## config.mk

```make
export PLATFORM = asap7
export DESIGN_NAME = dmem_port_arbiter_flat
export DESIGN_NICKNAME = d
export VERILOG_FILES = /design/src/rtl/dmem_arb_pkg.sv /design/src/rtl/dmem_port_arbiter_if.sv /design/src/rtl/dmem_arb_starve_cnt.sv /design/src/rtl/dmem_port_arbiter.sv /design/src/flat_wrapper.sv
export SDC_FILE = /design/constraint.sdc
export NUM_CORES = 1
export LEC_CHECK = 0
export ABC_CLOCK_PERIOD_IN_PS = 762
export BUFFER_PORTS_ARGS = -buffer_cell BUFx2_ASAP7_75t_R
export CORE_MARGIN = 1.2
export CORE_UTILIZATION = 42
export CORNER = TC
export CTS_BUF_LIST = BUFx2_ASAP7_75t_R
export CTS_CLUSTER_DIAMETER = 20
export DETAILED_ROUTE_END_ITERATION = 10
export GPL_ROUTABILITY_DRIVEN = 0
export PLACE_DENSITY = 0.95
export RECOVER_POWER = 100
export SKIP_CTS_REPAIR_TIMING = 1
export SKIP_LAST_GASP = 1
export SYNTH_ARGS = -nofsm -noshare
export SYNTH_HDL_FRONTEND = slang
export SYNTH_HIERARCHICAL = 1
export SYNTH_MINIMUM_KEEP_SIZE = 0
export SYNTH_SLANG_ARGS = --single-unit
export TNS_END_PERCENT = 1
```

## constraint.sdc

```tcl
# times in ps, capacitances in fF
create_clock -name clk -period 762 [get_ports clk]
set_input_delay 0 -clock clk [delete_from_list [all_inputs] [get_ports clk]]
set_output_delay 0 -clock clk [all_outputs]
set_load 1 [all_outputs]
```

## src/rtl/dmem_arb_pkg.sv

```systemverilog
// Shared types for the data-memory port arbiter.
// State encoding records last-cycle owner; owner codes name who drives memory now.
package dmem_arb_pkg;

    typedef enum logic [1:0] {
        ST_IDLE = 2'd0,
        ST_CORE = 2'd1,
        ST_AUX  = 2'd2,
        ST_LOCK = 2'd3
    } state_t;

    typedef enum logic [1:0] {
        OWN_NONE = 2'd0,
        OWN_CORE = 2'd1,
        OWN_AUX  = 2'd2
    } owner_t;

    localparam int unsigned MAX_BURST_DEF = 4;

    function automatic int unsigned cnt_w(input int unsigned max);
        return $clog2(max + 1);
    endfunction

endpackage

```

## src/rtl/dmem_port_arbiter_if.sv

```systemverilog
// Bundle of core, aux and data_mem signals around the arbiter.
// master: requesters plus memory read data; slave: the arbiter.
interface dmem_port_arbiter_if #(
    parameter int unsigned AW = 32,
    parameter int unsigned DW = 32
);

    logic          core_req;
    logic          core_we;
    logic [AW-1:0] core_addr;
    logic [DW-1:0] core_wdata;
    logic          core_gnt;
    logic [DW-1:0] core_rdata;
    logic          core_stall;

    logic          aux_req;
    logic          aux_we;
    logic          aux_lock;
    logic [AW-1:0] aux_addr;
    logic [DW-1:0] aux_wdata;
    logic          aux_gnt;
    logic          aux_rvalid;
    logic [DW-1:0] aux_rdata;

    logic          mem_we;
    logic [AW-1:0] mem_a;
    logic [DW-1:0] mem_wd;
    logic [DW-1:0] mem_rd;

    modport master (
        output core_req, core_we, core_addr, core_wdata,
        input  core_gnt, core_rdata, core_stall,
        output aux_req, aux_we, aux_lock, aux_addr, aux_wdata,
        input  aux_gnt, aux_rvalid, aux_rdata,
        input  mem_we, mem_a, mem_wd,
        output mem_rd
    );

    modport slave (
        input  core_req, core_we, core_addr, core_wdata,
        output core_gnt, core_rdata, core_stall,
        input  aux_req, aux_we, aux_lock, aux_addr, aux_wdata,
        output aux_gnt, aux_rvalid, aux_rdata,
        output mem_we, mem_a, mem_wd,
        input  mem_rd
    );

endinterface

```

## src/rtl/dmem_arb_starve_cnt.sv

```systemverilog
// Saturating count of core grants handed out while aux is waiting.
// sat tells the arbiter to hand the next contested cycle to aux.
module dmem_arb_starve_cnt
    import dmem_arb_pkg::*;
#(
    parameter int unsigned MAX = MAX_BURST_DEF
) (
    input  logic clk,
    input  logic reset,
    input  logic inc,
    input  logic clr,
    output logic sat
);

    localparam int unsigned W = cnt_w(MAX);

    logic [W-1:0] cnt;

    assign sat = (cnt == W'(MAX));

    always_ff @(posedge clk) begin
        if (reset) begin
            cnt <= '0;
        end else if (clr) begin
            cnt <= '0;
        end else if (inc && !sat) begin
            cnt <= cnt + W'(1);
        end
    end

endmodule

```

## src/rtl/dmem_port_arbiter.sv

```systemverilog
// Shares data_mem between the core load/store path and the aux loader/debug port.
// Grant and mux are combinational; owner FSM, starvation count and aux read data registered.
module dmem_port_arbiter
    import dmem_arb_pkg::*;
#(
    parameter int unsigned MAX_BURST = MAX_BURST_DEF
) (
    input  logic                clk,
    input  logic                reset,
    dmem_port_arbiter_if.slave  bus
);

    state_t state;
    state_t state_nxt;
    owner_t owner;
    logic   starve_sat;
    logic   cnt_inc;
    logic   cnt_clr;

    always_ff @(posedge clk) begin
        if (reset) begin
            state <= ST_IDLE;
        end else begin
            state <= state_nxt;
        end
    end

    // Reset forces no owner so nothing reaches memory while it is held.
    always_comb begin
        owner = OWN_NONE;
        if (reset) begin
            owner = OWN_NONE;
        end else if (state == ST_LOCK) begin
            if (bus.aux_req) begin
                owner = OWN_AUX;
            end
        end else if (bus.core_req && bus.aux_req) begin
            owner = starve_sat ? OWN_AUX : OWN_CORE;
        end else if (bus.core_req) begin
            owner = OWN_CORE;
        end else if (bus.aux_req) begin
            owner = OWN_AUX;
        end
    end

    always_comb begin
        state_nxt = ST_IDLE;
        unique case (owner)
            OWN_AUX: begin
                state_nxt = bus.aux_lock ? ST_LOCK : ST_AUX;
            end
            OWN_CORE: begin
                state_nxt = ST_CORE;
            end
            default: begin
                state_nxt = (state == ST_LOCK) ? ST_LOCK : ST_IDLE;
            end
        endcase
    end

    assign bus.core_gnt   = (owner == OWN_CORE);
    assign bus.aux_gnt    = (owner == OWN_AUX);
    assign bus.core_stall = bus.core_req && !bus.core_gnt && !reset;
    assign bus.core_rdata = bus.mem_rd;

    always_comb begin
        bus.mem_we = 1'b0;
        bus.mem_a  = bus.core_addr;
        bus.mem_wd = '0;
        unique case (owner)
            OWN_CORE: begin
                bus.mem_we = bus.core_we;
                bus.mem_a  = bus.core_addr;
                bus.mem_wd = bus.core_wdata;
            end
            OWN_AUX: begin
                bus.mem_we = bus.aux_we;
                bus.mem_a  = bus.aux_addr;
                bus.mem_wd = bus.aux_wdata;
            end
            default: begin
                bus.mem_we = 1'b0;
            end
        endcase
    end

    assign cnt_inc = bus.core_gnt && bus.aux_req;
    assign cnt_clr = bus.aux_gnt || !bus.aux_req;

    dmem_arb_starve_cnt #(
        .MAX (MAX_BURST)
    ) u_starve (
        .clk   (clk),
        .reset (reset),
        .inc   (cnt_inc),
        .clr   (cnt_clr),
        .sat   (starve_sat)
    );

    always_ff @(posedge clk) begin
        if (reset) begin
            bus.aux_rvalid <= 1'b0;
            bus.aux_rdata  <= '0;
        end else begin
            bus.aux_rvalid <= bus.aux_gnt && !bus.aux_we;
            if (bus.aux_gnt && !bus.aux_we) begin
                bus.aux_rdata <= bus.mem_rd;
            end
        end
    end

endmodule

```

## src/flat_wrapper.sv

```systemverilog
// flat-port wrapper written by rule: the top's interface ports become plain ports
module dmem_port_arbiter_flat import dmem_arb_pkg::*;
#(
    parameter int unsigned MAX_BURST = MAX_BURST_DEF
)
  (clk, reset, bus_core_req, bus_core_we, bus_core_addr, bus_core_wdata, bus_core_gnt, bus_core_rdata, bus_core_stall, bus_aux_req, bus_aux_we, bus_aux_lock, bus_aux_addr, bus_aux_wdata, bus_aux_gnt, bus_aux_rvalid, bus_aux_rdata, bus_mem_we, bus_mem_a, bus_mem_wd, bus_mem_rd);
  dmem_port_arbiter_if #(.AW(32), .DW(32)) bus_i ();
  input  logic clk;
  input  logic reset;
  input wire logic [$bits(bus_i.core_req)-1:0] bus_core_req;
  input wire logic [$bits(bus_i.core_we)-1:0] bus_core_we;
  input wire logic [$bits(bus_i.core_addr)-1:0] bus_core_addr;
  input wire logic [$bits(bus_i.core_wdata)-1:0] bus_core_wdata;
  output wire logic [$bits(bus_i.core_gnt)-1:0] bus_core_gnt;
  output wire logic [$bits(bus_i.core_rdata)-1:0] bus_core_rdata;
  output wire logic [$bits(bus_i.core_stall)-1:0] bus_core_stall;
  input wire logic [$bits(bus_i.aux_req)-1:0] bus_aux_req;
  input wire logic [$bits(bus_i.aux_we)-1:0] bus_aux_we;
  input wire logic [$bits(bus_i.aux_lock)-1:0] bus_aux_lock;
  input wire logic [$bits(bus_i.aux_addr)-1:0] bus_aux_addr;
  input wire logic [$bits(bus_i.aux_wdata)-1:0] bus_aux_wdata;
  output wire logic [$bits(bus_i.aux_gnt)-1:0] bus_aux_gnt;
  output wire logic [$bits(bus_i.aux_rvalid)-1:0] bus_aux_rvalid;
  output wire logic [$bits(bus_i.aux_rdata)-1:0] bus_aux_rdata;
  output wire logic [$bits(bus_i.mem_we)-1:0] bus_mem_we;
  output wire logic [$bits(bus_i.mem_a)-1:0] bus_mem_a;
  output wire logic [$bits(bus_i.mem_wd)-1:0] bus_mem_wd;
  input wire logic [$bits(bus_i.mem_rd)-1:0] bus_mem_rd;
  assign bus_i.core_req = bus_core_req;
  assign bus_i.core_we = bus_core_we;
  assign bus_i.core_addr = bus_core_addr;
  assign bus_i.core_wdata = bus_core_wdata;
  assign bus_core_gnt = bus_i.core_gnt;
  assign bus_core_rdata = bus_i.core_rdata;
  assign bus_core_stall = bus_i.core_stall;
  assign bus_i.aux_req = bus_aux_req;
  assign bus_i.aux_we = bus_aux_we;
  assign bus_i.aux_lock = bus_aux_lock;
  assign bus_i.aux_addr = bus_aux_addr;
  assign bus_i.aux_wdata = bus_aux_wdata;
  assign bus_aux_gnt = bus_i.aux_gnt;
  assign bus_aux_rvalid = bus_i.aux_rvalid;
  assign bus_aux_rdata = bus_i.aux_rdata;
  assign bus_mem_we = bus_i.mem_we;
  assign bus_mem_a = bus_i.mem_a;
  assign bus_mem_wd = bus_i.mem_wd;
  assign bus_i.mem_rd = bus_mem_rd;
  dmem_port_arbiter #(.MAX_BURST(MAX_BURST)) u_core (.clk(clk), .reset(reset), .bus(bus_i));
endmodule
```

## asap7_excerpts/config.mk

```make
# From asap7/config.mk (excerpt)
# A value set with ?= is a default, which the design's own settings replace.
export DONT_USE_CELLS          = *x1p*_ASAP7* *xp*_ASAP7*
export DONT_USE_CELLS          += SDF* ICG*
export IO_PLACER_H             ?= M4
export IO_PLACER_V             ?= M5
export PLACE_DENSITY ?= 0.60
export MIN_ROUTING_LAYER       ?= M2
export MIN_CLK_ROUTING_LAYER   ?= M4
export MAX_ROUTING_LAYER       ?= M7
```

## asap7_excerpts/tech.lef

```lef
# From asap7/lef/asap7_tech_1x_201209.lef (excerpt)
LAYER M2
  TYPE ROUTING ;
  DIRECTION HORIZONTAL ;
  WIDTH 0.018 ;
  PITCH 0.045 0.036 ;
END M2
LAYER M3
  TYPE ROUTING ;
  DIRECTION VERTICAL ;
  PITCH 0.036 ;
  WIDTH 0.018 ;
END M3
LAYER M4
  TYPE ROUTING ;
  DIRECTION HORIZONTAL ;
  PITCH 0.048 ;
  WIDTH 0.024 ;
END M4
LAYER M5
  TYPE ROUTING ;
  DIRECTION VERTICAL ;
  PITCH 0.048 ;
  WIDTH 0.024 ;
END M5
LAYER M6
  TYPE ROUTING ;
  DIRECTION HORIZONTAL ;
  PITCH 0.064 ;
  WIDTH 0.032 ;
END M6
LAYER M7
  TYPE ROUTING ;
  DIRECTION VERTICAL ;
  PITCH 0.064 ;
  WIDTH 0.032 ;
  TYPE ROUTING ;
  DIRECTION VERTICAL ;
END M7
# From asap7/lef/asap7sc7p5t_28_R_1x_220121a.lef (excerpt)
SITE asap7sc7p5t
  CLASS CORE ;
  SIZE 0.054 BY 0.270 ;
END asap7sc7p5t
```

## asap7_excerpts/setRC.tcl

```tcl
# From asap7/setRC.tcl (excerpt)
# Resistance in kohm and capacitance in fF, per um of wire. Final timing uses extracted values instead.
set_layer_rc -layer M2 -resistance 4.62311E-02 -capacitance 1.84542E-01
set_layer_rc -layer M3 -resistance 3.63251E-02 -capacitance 1.53955E-01
set_layer_rc -layer M4 -resistance 2.03083E-02 -capacitance 1.89434E-01
set_layer_rc -layer M5 -resistance 1.93005E-02 -capacitance 1.71593E-01
set_layer_rc -layer M6 -resistance 1.18619E-02 -capacitance 1.76146E-01
set_layer_rc -layer M7 -resistance 1.25311E-02 -capacitance 1.47030E-01
set_wire_rc -signal -resistance 3.23151E-02 -capacitance 1.73323E-01
set_wire_rc -clock -resistance 5.13971E-02 -capacitance 1.44549E-01
```

## asap7_excerpts/cells.lib

```liberty
/* Excerpt of the cell library that the flow read, with its values unchanged. Cells: for some kinds
   of gate, the type with the most instances after synthesis (run 1). Some cells of the worst setup
   path after layout (run 1) are included. Some of that path's arcs have their delay table, in full.
   All files have the units and conditions of the first. Other cells, attributes and tables are
   omitted. */
/* asap7/lib/NLDM/asap7sc7p5t_AO_RVT_TT_nldm_211120.lib.gz */
library (asap7sc7p5t_AO_RVT_TT_nldm_211120) {
  delay_model : table_lookup;
  capacitive_load_unit (1,ff);
  leakage_power_unit : "1pW";
  time_unit : "1ps";
  voltage_unit : "1V";
  input_threshold_pct_fall : 50;
  input_threshold_pct_rise : 50;
  nom_temperature : 25;
  nom_voltage : 0.7;
  output_threshold_pct_fall : 50;
  output_threshold_pct_rise : 50;
  slew_lower_threshold_pct_fall : 10;
  slew_lower_threshold_pct_rise : 10;
  slew_upper_threshold_pct_fall : 90;
  slew_upper_threshold_pct_rise : 90;
  operating_conditions (PVT_0P7V_25C) {
    process : 1;
    temperature : 25;
    voltage : 0.7;
  }
  cell (AO21x2_ASAP7_75t_R) {
    area : 0.10206;
    leakage_power () {
      value : 173.034;
    }
    pin (Y) {
      direction : output;
      function : "(A1 * A2) + (B)";
    }
    pin (A1) {
      direction : input;
      capacitance : 0.556339;
    }
    pin (A2) {
      direction : input;
      capacitance : 0.5718;
    }
    pin (B) {
      direction : input;
      capacitance : 0.572446;
    }
  }
}
/* asap7/lib/NLDM/asap7sc7p5t_INVBUF_RVT_TT_nldm_220122.lib.gz */
library (asap7sc7p5t_INVBUF_RVT_TT_nldm_211120) {
  lu_table_template (delay_template_7x7_x1) {
    variable_1 : input_net_transition;
    variable_2 : total_output_net_capacitance;
  }
  cell (BUFx2_ASAP7_75t_R) {
    area : 0.0729;
    leakage_power () {
      value : 136.426;
    }
    pin (Y) {
      direction : output;
      function : "A";
    }
    pin (A) {
      direction : input;
      capacitance : 0.534279;
    }
  }
  cell (INVx1_ASAP7_75t_R) {
    area : 0.04374;
    leakage_power () {
      value : 51.1588;
    }
    pin (Y) {
      direction : output;
      function : "!A";
      timing () {
        related_pin : "A";
        timing_sense : negative_unate;
        timing_type : combinational;
        cell_rise (delay_template_7x7_x1) {
          index_1 ("5, 10, 20, 40, 80, 160, 320");
          index_2 ("0.72, 1.44, 2.88, 5.76, 11.52, 23.04, 46.08");
          values ( \
            "6.90715, 9.84125, 15.5755, 26.9756, 49.6911, 95.0852, 185.841", \
            "8.69936, 11.6159, 17.3129, 28.738, 51.4415, 96.774, 187.526", \
            "11.5932, 15.2686, 21.1646, 32.4575, 55.0418, 100.506, 191.151", \
            "15.6899, 20.6986, 28.2361, 39.9619, 62.513, 107.798, 198.791", \
            "21.0838, 28.1233, 38.7407, 54.3196, 77.9532, 123.03, 213.516", \
            "28.5652, 38.3047, 53.061, 74.7708, 106.1, 154.007, 243.749", \
            "38.8422, 52.0426, 72.259, 102.852, 146.785, 210.057, 305.864" \
          );
        }
      }
    }
    pin (A) {
      direction : input;
      capacitance : 0.619928;
    }
  }
}
/* asap7/lib/NLDM/asap7sc7p5t_SEQ_RVT_TT_nldm_220123.lib */
library (asap7sc7p5t_SEQ_RVT_TT_nldm_220123) {
  cell (DFFHQNx1_ASAP7_75t_R) {
    area : 0.2916;
    leakage_power () {
      value : 229.737;
    }
    pin (QN) {
      direction : output;
      function : "IQN";
    }
    pin (CLK) {
      direction : input;
      capacitance : 0.474736;
    }
    pin (D) {
      direction : input;
      capacitance : 0.558822;
    }
    ff (IQN,IQNN) {
      clocked_on : "CLK";
      next_state : "!D";
    }
  }
}
/* asap7/lib/NLDM/asap7sc7p5t_SIMPLE_RVT_TT_nldm_211120.lib.gz */
library (asap7sc7p5t_SIMPLE_RVT_TT_nldm_211120) {
  lu_table_template (delay_template_7x7_x1) {
    variable_1 : input_net_transition;
    variable_2 : total_output_net_capacitance;
  }
  cell (AND2x2_ASAP7_75t_R) {
    area : 0.08748;
    leakage_power () {
      value : 149.786;
    }
    pin (Y) {
      direction : output;
      function : "(A * B)";
      timing () {
        related_pin : "A";
        timing_sense : positive_unate;
        timing_type : combinational;
        cell_rise (delay_template_7x7_x1) {
          index_1 ("5, 10, 20, 40, 80, 160, 320");
          index_2 ("1.44, 2.88, 5.76, 11.52, 23.04, 46.08, 92.16");
          values ( \
            "19.6216, 23.2398, 29.5261, 41.2692, 64.2117, 109.877, 201.055", \
            "20.8447, 24.452, 30.7625, 42.4974, 65.4453, 111.108, 202.296", \
            "23.1758, 26.7769, 33.0713, 44.8158, 67.7661, 113.436, 204.627", \
            "27.0086, 30.6699, 37.0588, 48.8393, 71.7961, 117.465, 208.665", \
            "32.5151, 36.3332, 42.7729, 54.6231, 77.6868, 123.309, 214.527", \
            "39.8193, 43.8073, 50.371, 62.3047, 85.3801, 131.204, 222.435", \
            "48.5292, 52.9211, 59.8554, 71.9447, 95.0165, 140.764, 232.079" \
          );
        }
      }
    }
    pin (A) {
      direction : input;
      capacitance : 0.483326;
    }
    pin (B) {
      direction : input;
      capacitance : 0.526322;
    }
  }
}
```

Use of the excerpt's cells after synthesis (run 1).
Cells by type: BUFx2 (count 48, area 3.499 um^2); INVx1 (count 43, area 1.881 um^2); DFFHQNx1 (count 38, area 11.081 um^2); AND2x2 (count 35, area 3.062 um^2); AO21x2 (count 33, area 3.368 um^2); types not in the excerpt (20) (count 126, area 13.807 um^2); total (count 323, area 36.698 um^2).

Cell delays on the worst setup path of the routed design (run 1). Loads are pin plus wire capacitance. Wire resistance can move a delay away from a plain table lookup.

Path type: flip-flop to output port. Launch clock arrival: 53.0 ps.

Arcs: DFFHQNx1 (pins CLK -> QN, edge in and out rise -> rise, wire delay to the input 0.0 ps, slew at the input 37.1 ps, load 2.66 fF, cell delay 68.0 ps); INVx1 (pins A -> Y, edge in and out rise -> fall, wire delay to the input 0.3 ps, slew at the input 35.8 ps, load 1.13 fF, cell delay 15.0 ps); AND3x1 (pins B -> Y, edge in and out fall -> fall, wire delay to the input 0.1 ps, slew at the input 16.3 ps, load 0.77 fF, cell delay 18.7 ps); INVx1 (pins A -> Y, edge in and out fall -> rise, wire delay to the input 0.1 ps, slew at the input 9.5 ps, load 2.49 fF, cell delay 15.5 ps); AND2x2 (pins A -> Y, edge in and out rise -> rise, wire delay to the input 0.2 ps, slew at the input 25.1 ps, load 1.69 fF, cell delay 24.7 ps); OR3x1 (pins C -> Y, edge in and out rise -> rise, wire delay to the input 0.2 ps, slew at the input 13.1 ps, load 25.10 fF, cell delay 108.9 ps); INVx2 (pins A -> Y, edge in and out rise -> fall, wire delay to the input 9.4 ps, slew at the input 239.6 ps, load 41.09 fF, cell delay 140.3 ps); AND2x2 (pins B -> Y, edge in and out fall -> fall, wire delay to the input 8.6 ps, slew at the input 209.8 ps, load 1.26 fF, cell delay 57.7 ps); AO21x2 (pins B -> Y, edge in and out fall -> fall, wire delay to the input 0.2 ps, slew at the input 16.1 ps, load 0.77 fF, cell delay 26.5 ps); BUFx2 (pins A -> Y, edge in and out fall -> fall, wire delay to the input 0.1 ps, slew at the input 14.8 ps, load 1.30 fF, cell delay 21.6 ps).

Arrival: 569.2 ps. Required time: 762.0 ps. Slack: 192.8 ps.

==> impl_metrics.env, run 1 <==
export IMPL_status="finished, final reports clean"
export IMPL_period_minus_slack_ps=569
export IMPL_ant_nets=0
export IMPL_cp_max_fo=67
export IMPL_synth_area_leaders="DFFHQNx1, AO22x2, BUFx2, AO21x2, AND2x2"
export IMPL_drv_cap=0
export IMPL_fp_row_count=34
export IMPL_ys_seq_area_share_pct=30.2
export IMPL_insertion_delay_ps=54
export IMPL_die_height_microns=11.7
export IMPL_wl_m2_microns=417
export IMPL_power_w=0.000150
export IMPL_tightest_slew_ps=240
export IMPL_stdcell_area_sq_um=63.9
export IMPL_drc_errors=0
export IMPL_cts_tree="built"
export IMPL_worst_slack_ps=193
export IMPL_path_clk_slew_ps=37
export IMPL_min_path_type="primary input to register"
export IMPL_grt_pass1_wl_microns=2040
export IMPL_skew_ps=7.06
export IMPL_yosys_area_top_type="DFFHQNx1"
export IMPL_period_share_pct=74.7
export IMPL_fmax_mhz=1760
export IMPL_p_leak_nw=62.6
export IMPL_yosys_warnings=34
export IMPL_cts_buffers=5
export IMPL_area_delta_synth_final_pct=74.2
export IMPL_async_flop_share_pct=0
export IMPL_pre_cts_slack_ps=292
export IMPL_p_per_area_nw_per_um2=2340
export IMPL_ys_top_cells_by_count="BUFx2, INVx1, DFFHQNx1"
export IMPL_hpwl_microns=1230
export IMPL_start_kind="register"
export IMPL_synth_most_common_cell="BUFx2"
export IMPL_grt_pass1_vias=4120
export IMPL_synth_ff_type="DFFHQNx1"
export IMPL_arrival_ps=569
export IMPL_synth_top_area_share_pct=30.2
export IMPL_tns_ps=0
export IMPL_initial_utilization_pct=43.0
export IMPL_first_iter_violations=83
export IMPL_syn_nets=490
export IMPL_max_slew_margin_rel_pct=25.0
export IMPL_setup_violations=0
export IMPL_dieArea_sq_um=138
export IMPL_clock_sinks=38
export IMPL_via_per_inst=6.15
export IMPL_wl_per_cell_microns=2.16
export IMPL_m3_length_microns=753
export IMPL_fill_cells=397
export IMPL_drt_wl_total_microns=1620
export IMPL_via_count=4595
export IMPL_layout_nets=845
export IMPL_first_pass_iters=4
export IMPL_synth_avg_cell_area_sq_um=0.114
export IMPL_track_usage_pct=11.7
export IMPL_antenna_cells=0
export IMPL_finalMaxSlewViolations=0
export IMPL_postPlaceCellArea_sq_um=56.0
export IMPL_synthDistinctLibCells=25
export IMPL_htree_levels=2
export IMPL_overflow=0
export IMPL_die_w_microns=11.7
export IMPL_grt_max_degree=68
export IMPL_rsz0062_at_grt="false"
export IMPL_cts_buffer_depth=2
export IMPL_ir_drop_uv=849
export IMPL_cp_required_ps=762
export IMPL_cts_root_buf="BUFx2"
export IMPL_cp_end_kind="primary output"
export IMPL_core_area_sq_um=85.3
export IMPL_ys_seq_elements=38
export IMPL_finalHoldViolations=0
export IMPL_drive_above_1_share_pct=74.7
export IMPL_synth_cells=323
export IMPL_dr_wl_m4_microns=293
export IMPL_crit_type="register to primary output"
export IMPL_ios=300
export IMPL_port_buffers=299
export IMPL_synth_area_sq_um=36.7
export IMPL_utilization_pct=75.0
path summary, 6_finish.rpt:
kind	startpoint	to	slack, ps	cells past startpoint
setup / recovery	u_core/u_starve/cnt[2]	bus_mem_a[13]	193	9
setup reg to reg	u_core/u_starve/cnt[2]	u_core/u_starve/cnt[2]	214	10
hold reg to reg	u_core/bus.aux_rdata[18]	u_core/bus.aux_rdata[18]	75	3
hold / removal	bus_mem_rd[18]	u_core/bus.aux_rdata[18]	2	4
per-layer routing:
layer | GRT usage, % | up-vias | share of wire [%]
M1 | - | 1764 | -
M2 | 17.0 | 2184 | 26
M3 | 22.1 | 473 | 47
M4 | 12.2 | 162 | 18
M5 | 7.09 | 6 | 8.8
M6 | 0.458 | 6 | 0.37
M7 | 0 | - | 0.19
cell usage in the layout (no fill, tap or decap), types with 2 or more instances in the layout:
cell type,instances
BUFx2,408
INVx1,43
DFFHQNx1,38
AND2x2,35
AND3x1,35
AO21x2,33
AO21x1,33
AO22x2,18
AO22x1,15
OR3x1,4
INVx2,3
OA21x2,2
OA211x2,2
OR2x2,2
NOR2x1,2
per-stage QoR:
step / cells / hold WS (ps)
detailed placement: 635 / 26.2
global placement: 635 / 25.0
CTS: 643 / -39.9
floorplan: 323 / -5.29
global route: 747 / 1.21
finish: 747 / 1.93
worst max-delay path, stage by stage (launching register included):
cell and delay, ps:
DFFHQNx1 68, INVx1 15, AND3x1 19, INVx1 15, AND2x2 25, OR3x1 109, INVx2 140, AND2x2 58
AO21x2 27, BUFx2 22
where the power goes:
part | switching [W] | leakage (nW) | internal [W]
Clock | 0.0000203 | 0.546 | 0.00000804
Combinational | 0.0000225 | 53.6 | 0.0000369
Sequential | 0.000000733 | 8.41 | 0.0000614
cells by family (layout without fill, tap and decap cells):
logic type	count (synthesis)	in the layout	share of synthesized area, %
buffers and inverters	99	455	17.4
AOI/OAI and AO/OA	106	106	32.5
DFF	38	38	30.2
and+or+nand+nor	80	80	19.8
cell type report:
cell class	instances	area [sq um]	area share, %
inverters	44	1.94	3.03
clock inverters	3	0.204	0.319
flip-flops and latches	38	11.1	17.3
well taps	68	1.98	3.10
repair buffers	403	29.4	46.0
multi-input cells	186	19.0	29.7
clock buffers	5	0.365	0.570
flip-flops by register name, summed over array words and instances, names as in the netlist:
signal                 flops
u_core/u_starve/cnt        3
u_core/state               2
u_core/bus.aux_rdata      32
u_core/bus.aux_rvalid      1
Power figures use the tool's default switching activity.
==> inputs of run 2 (changes only) <==
--- a/config.mk
+++ b/config.mk
@@ -5,16 +5,16 @@
 export SDC_FILE = /design/constraint.sdc
 export NUM_CORES = 1
 export LEC_CHECK = 0
-export ABC_CLOCK_PERIOD_IN_PS = 762
+export ABC_CLOCK_PERIOD_IN_PS = 465
 export BUFFER_PORTS_ARGS = -buffer_cell BUFx2_ASAP7_75t_R
 export CORE_MARGIN = 1.2
-export CORE_UTILIZATION = 42
+export CORE_UTILIZATION = 35
 export CORNER = TC
 export CTS_BUF_LIST = BUFx2_ASAP7_75t_R
 export CTS_CLUSTER_DIAMETER = 20
 export DETAILED_ROUTE_END_ITERATION = 10
 export GPL_ROUTABILITY_DRIVEN = 0
-export PLACE_DENSITY = 0.95
+export PLACE_DENSITY = 0.92
 export RECOVER_POWER = 100
 export SKIP_CTS_REPAIR_TIMING = 1
 export SKIP_LAST_GASP = 1
==> constraint.sdc (replaced) <==
# times in ps, capacitances in fF
create_clock -name clk -period 465 [get_ports clk]
set_input_delay 0 -clock clk [delete_from_list [all_inputs] [get_ports clk]]
set_output_delay 0 -clock clk [all_outputs]
set_load 1 [all_outputs]
==> run 2 against run 1 <==
Effect of this change:
- clock power increased by 63%
- register-to-register slack got worse by 140 ps
- non-clock buffer count decreased by 1
- clock-buffer cell count unchanged
- die area increased by 16%
- critical path type unchanged
- largest power group unchanged
==> impl_metrics.env, run 2 (same netlist as run 1, synthesis figures left out) <==
export IMPL_largest_register="u_core/bus.aux_rdata"
export IMPL_via_count=4497
export IMPL_cp_end_kind="primary output"
export IMPL_fmax_mhz=2350
export IMPL_area_delta_synth_final_pct=74.2
export IMPL_p_leak_nw=62.1
export IMPL_drv_cap=0
export IMPL_insertion_delay_ps=53
export IMPL_wl_m2_microns=427
export IMPL_drt_wl_total_microns=1560
export IMPL_rsz0062_at_grt="false"
export IMPL_cts_buffer_depth=2
export IMPL_port_buffers=299
export IMPL_critPathBufInv=5
export IMPL_crit_cells=10
export IMPL_grt_pass1_wl_microns=2060
export IMPL_fill_cells=516
export IMPL_die_height_microns=12.6
export IMPL_clock_sinks=38
export IMPL_final_cells=752
export IMPL_fp_row_count=37
export IMPL_ir_drop_uv=2350
export IMPL_ant_nets=0
export IMPL_period_minus_slack_ps=426
export IMPL_finalHoldViolations=0
export IMPL_grt_use_m4_pct=9.31
export IMPL_setup_worst_path_start="u_core/u_starve/cnt[2]"
export IMPL_largest_reg_flops=32
export IMPL_cts_tree="built"
export IMPL_tns_ps=0
export IMPL_via_per_inst=5.98
export IMPL_layout_common_cells="BUFx2, INVx1, DFFHQNx1, AND2x2, AND3x1"
export IMPL_initial_utilization_pct=36.2
export IMPL_regToRegStartpoint="u_core/u_starve/cnt[2]"
export IMPL_drive_above_1_share_pct=72.7
export IMPL_period_share_pct=91.6
export IMPL_first_iter_violations=98
export IMPL_reg2reg_depth=7
export IMPL_reg2reg_slack_ps=79
export IMPL_cp_max_fo=65
export IMPL_m2_usage_pct=16.1
export IMPL_grt_max_degree=66
export IMPL_stdcell_area_sq_um=63.9
export IMPL_busiest_layer="M3"
export IMPL_die_w_microns=12.6
export IMPL_cp_required_ps=465
export IMPL_postPlaceCellArea_sq_um=56.4
export IMPL_dieArea_sq_um=160
export IMPL_path_clk_slew_ps=35
export IMPL_finalMaxSlewViolations=0
export IMPL_dr_wl_m4_microns=256
export IMPL_layout_nets=844
export IMPL_cts_root_buf="BUFx2"
export IMPL_critical_path_top_delay_family="simple AND/OR/NAND/NOR gates"
export IMPL_overflow=0
export IMPL_status="finished, final reports clean"
export IMPL_crit_type="register to primary output"
export IMPL_cts_buffers=5
export IMPL_ios=300
export IMPL_setup_violations=0
export IMPL_max_slew_margin_rel_pct=28.3
export IMPL_m3_length_microns=708
export IMPL_post_place_cells=643
export IMPL_use_m3_pct=17.1
export IMPL_crit_path_cell_trace="INVx1, AND3x1, INVx1, AND2x2, OR3x2, INVx2, BUFx6f, AND2x2, AO21x2, BUFx2"
export IMPL_antenna_cells=0
export IMPL_crit_path_end="bus_mem_a[31]"
export IMPL_final_common_cell="BUFx2"
export IMPL_seq_area_sq_um=11.1
export IMPL_worstReg2RegEnd="u_core/bus.aux_rdata[19]"
export IMPL_tightest_slew_ps=229
export IMPL_start_kind="register"
export IMPL_track_usage_pct=9.86
export IMPL_p_per_area_nw_per_um2=3800
export IMPL_htree_levels=2
export IMPL_slowest_stage="OR3x2"
export IMPL_multi_input_area_sq_um=18.8
export IMPL_hpwl_microns=1210
export IMPL_cpPeakStageDelay_ps=77
export IMPL_arrival_ps=426
export IMPL_first_pass_iters=3
export IMPL_reg_top3="u_core/bus.aux_rdata: 32 flops, u_core/u_starve/cnt: 3 flops, u_core/state: 2 flops"
export IMPL_min_path_type="primary input to register"
export IMPL_skew_ps=3.67
export IMPL_grt_pass1_vias=4046
export IMPL_drc_errors=0
export IMPL_utilization_pct=63.0
export IMPL_wl_per_cell_microns=2.07
export IMPL_core_area_sq_um=101
==> run 2: metrics by stage <==
step                      power, W  hold WS [ps]  setup slack [ps]
after floorplan           0.000147         -5.29               155
after global placement    0.000189          24.3               105
after detailed placement  0.000190          25.1              99.7
after CTS                 0.000233         -39.2              37.4
after global routing      0.000251          4.97              17.3
final                     0.000243          6.26              39.2
==> run 2: layer usage <==
metal,vias up,share of wire [%]
M7,-,0
M6,6,0.64
M5,8,9.8
M4,166,16
M3,446,45
M2,2109,27
M1,1762,-
==> run 2: worst min-delay path by stage <==
| stage | from | endpoint | depth (start not counted) |
|---|---|---|---|
| 2_1_floorplan | reset | u_core/state[1] | 1 |
| 3_3_place_gp | reset | u_core/state[1] | 2 |
| 3_5_place_dp | reset | u_core/state[1] | 2 |
| 4_1_cts | bus_mem_rd[22] | u_core/bus.aux_rdata[22] | 2 |
| 5_1_grt | bus_aux_lock | u_core/state[0] | 6 |
| 6_report | bus_aux_lock | u_core/state[0] | 6 |
==> run 2: layout make-up <==
cell class,instances,area share (%)
multi-input combinational,186,29.4
tap,74,3.38
timing repair buffer,402,46.0
inverter,44,3.03
sequential,38,17.3
clock inverter,3,0.319
clock buffer,5,0.570
==> run 2: power by group <==
part | total [W] | switching, W | internal, W
logic | 0.0000954 | 0.0000360 | 0.0000594
clock network | 0.0000461 | 0.0000329 | 0.0000131
registers | 0.000102 | 0.00000114 | 0.000101
total | 0.000243 | 0.0000700 | 0.000173
==> run 2: worst reg2reg max path: stages (launching register included) <==
cell and delay (ps):
DFFHQNx1 64, INVx1 17, AND3x1 27, INVx1 14, AO211x2 56, INVx1 130, AO21x1 48, BUFx2 20
==> inputs of run 3 (changes only) <==
--- a/config.mk
+++ b/config.mk
@@ -5,10 +5,11 @@
 export SDC_FILE = /design/constraint.sdc
 export NUM_CORES = 1
 export LEC_CHECK = 0
+export ABC_AREA = 1
 export ABC_CLOCK_PERIOD_IN_PS = 465
 export BUFFER_PORTS_ARGS = -buffer_cell BUFx2_ASAP7_75t_R
 export CORE_MARGIN = 1.2
-export CORE_UTILIZATION = 35
+export CORE_UTILIZATION = 39
 export CORNER = TC
 export CTS_BUF_LIST = BUFx2_ASAP7_75t_R
 export CTS_CLUSTER_DIAMETER = 20
==> run 3 against run 2 <==
Effect of this change:
- sequential power hardly changed
- design area rose by 16%
- synthesized cell count rose by 44%
- synthesized area up 34%
- routed wire length increased by 6.9%
- global-route usage decreased by 0.64 points
- register-to-register slack better by 19 ps
- utilization is 2.9 points lower
- critical path type unchanged
- largest power group is now combinational cells
==> impl_metrics.env, run 3 <==
export IMPL_via_per_inst=5.81
export IMPL_cts_buffers=5
export IMPL_p_per_area_nw_per_um2=3440
export IMPL_ant_nets=0
export IMPL_seq_area_sq_um=11.1
export IMPL_path_clk_slew_ps=40
export IMPL_min_path_type="primary input to register"
export IMPL_cp_max_fo=34
export IMPL_post_place_cells=789
export IMPL_synth_ff_type="DFFHQNx1"
export IMPL_track_usage_pct=9.21
export IMPL_yosys_area_top_type="DFFHQNx1"
export IMPL_die_w_microns=13.6
export IMPL_synth_avg_cell_area_sq_um=0.106
export IMPL_cp_end_kind="primary output"
export IMPL_grt_max_degree=78
export IMPL_period_minus_slack_ps=414
export IMPL_synth_area_sq_um=49.3
export IMPL_yosys_warnings=34
export IMPL_die_height_microns=13.6
export IMPL_grt_pass1_wl_microns=2200
export IMPL_m3_length_microns=758
export IMPL_finalMaxSlewViolations=0
export IMPL_cts_buffer_depth=2
export IMPL_fmax_mhz=2420
export IMPL_reg_top3="u_core/bus.aux_rdata: 32 flops, u_core/u_starve/cnt: 3 flops, u_core/state: 2 flops"
export IMPL_skew_ps=4.89
export IMPL_status="finished, final reports clean"
export IMPL_first_iter_violations=82
export IMPL_initial_utilization_pct=39.8
export IMPL_crit_type="register to primary output"
export IMPL_synth_top_area_share_pct=22.5
export IMPL_tns_ps=0
export IMPL_setup_violations=0
export IMPL_finalHoldViolations=0
export IMPL_synth_area_leaders="DFFHQNx1, INVx1, NAND3x1, OAI22x1, AOI21x1"
export IMPL_layout_common_cells="BUFx2, INVx1, NOR2x1, DFFHQNx1, AOI21x1"
export IMPL_fp_row_count=41
export IMPL_tightest_slew_ps=253
export IMPL_dieArea_sq_um=186
export IMPL_multi_input_area_sq_um=26.4
export IMPL_drt_wl_total_microns=1660
export IMPL_drc_errors=0
export IMPL_insertion_delay_ps=54
export IMPL_synth_cells=466
export IMPL_p_leak_nw=63.1
export IMPL_port_buffers=299
export IMPL_first_pass_iters=4
export IMPL_wl_per_cell_microns=1.91
export IMPL_ys_top_cells_by_count="INVx1, BUFx2, DFFHQNx1, NOR2x1, AOI21x1"
export IMPL_rsz0062_at_grt="false"
export IMPL_ios=300
export IMPL_largest_reg_flops=32
export IMPL_max_slew_margin_rel_pct=20.9
export IMPL_synth_most_common_cell="INVx1"
export IMPL_cts_root_buf="BUFx2"
export IMPL_final_common_cell="BUFx2"
export IMPL_ys_seq_elements=38
export IMPL_drv_cap=0
export IMPL_htree_levels=2
export IMPL_overflow=0
export IMPL_synthDistinctLibCells=26
export IMPL_antenna_cells=0
export IMPL_ir_drop_uv=1750
export IMPL_layout_nets=954
export IMPL_drive_above_1_share_pct=51.0
export IMPL_cp_required_ps=465
export IMPL_dr_wl_m4_microns=271
export IMPL_period_share_pct=89.0
export IMPL_arrival_ps=414
export IMPL_start_kind="register"
export IMPL_fill_cells=627
export IMPL_syn_nets=633
export IMPL_cts_tree="built"
export IMPL_core_area_sq_um=124
export IMPL_ys_seq_area_share_pct=22.5
export IMPL_area_delta_synth_final_pct=51.0
export IMPL_clock_sinks=38
export IMPL_wl_m2_microns=514
export IMPL_via_count=5059
export IMPL_grt_pass1_vias=4528
export IMPL_final_cells=870
export IMPL_async_flop_share_pct=0
export IMPL_hpwl_microns=1290
export IMPL_largest_register="u_core/bus.aux_rdata"
==> run 3: cell count changes after synthesis, sizes merged, moves of 32 or more <==
cell	delta
INV	+97
AO22	-33
AOI21	+34
AND2	-34
OAI22	+33
NAND3	+32
OAI21	+34
NOR2	+39
AO21	-33
AND3	-33
==> run 3: cell type report <==
type,count,area share (%)
clock inverter,3,0.274
tap,82,3.21
sequential,38,14.9
inverter,141,8.44
timing repair buffer,379,37.3
clock buffer,5,0.490
multi-input combinational,222,35.4
==> run 3: critical path: stages, from the launching register on <==
cell and delay (ps):
DFFHQNx1 72, AND3x1 41, INVx1 19, NAND2x1 11, OAI21x1 24, BUFx2 102
NOR2x1 28, AO21x1 27, BUFx2 21
==> run 3: per-stage QoR <==
step / cell area (sq um) / hold slack, ps / setup slack (ps) / util [%] / power (W)
6_report: 74.4 / 1.86 / 51.4 / 60.2 / 0.000256
5_1_grt: 74.4 / 0.581 / 33.7 / 60.2 / 0.000264
4_1_cts: 69.2 / -33.9 / 87.5 / 55.9 / 0.000246
3_5_place_dp: 68.6 / 30.5 / 154 / 55.4 / 0.000202
3_3_place_gp: 68.6 / 30.6 / 158 / 55.4 / 0.000201
2_1_floorplan: 49.3 / 9.65 / 132 / - / 0.000159
==> run 3: cells by family (layout without fill, tap and decap cells) <==
family          count (synthesis)  count (layout)  synth area share [%]
buf+inv                       206             528                  24.0
xor+xnor                        1               1                 0.325
compound gates                137             137                  32.5
simple gates                   84              84                  20.7
flops                          38              38                  22.5
==> run 3: final timing paths <==
path | slack [ps] | to | depth (start not counted) | startpoint
setup / recovery | 51 | bus_mem_a[28] | 8 | u_core/u_starve/cnt[0]
hold / removal | 2 | u_core/bus.aux_rdata[25] | 5 | bus_mem_rd[25]
hold reg to reg | 62 | u_core/bus.aux_rdata[0] | 3 | u_core/bus.aux_rdata[0]
setup reg to reg | 98 | u_core/state[0] | 8 | u_core/u_starve/cnt[0]
==> run 3: per-layer routing <==
layer	part of all wire, %	up-vias	global-route usage, %
M7	0	-	0
M6	0	0	0
M5	7.2	0	3.60
M4	16	131	5.90
M3	46	411	18.1
M2	31	2478	17.7
M1	-	2039	-
==> run 3: power breakdown <==
| part | internal [W] | switching [W] | leakage (nW) | total, W |
|---|---|---|---|---|
| Sequential | 0.0000988 | 0.000000681 | 8.37 | 0.0000995 |
| Combinational | 0.0000551 | 0.0000537 | 54.2 | 0.000109 |
| Clock | 0.0000132 | 0.0000347 | 0.546 | 0.0000479 |
| Total | 0.000167 | 0.0000891 | 63.1 | 0.000256 |
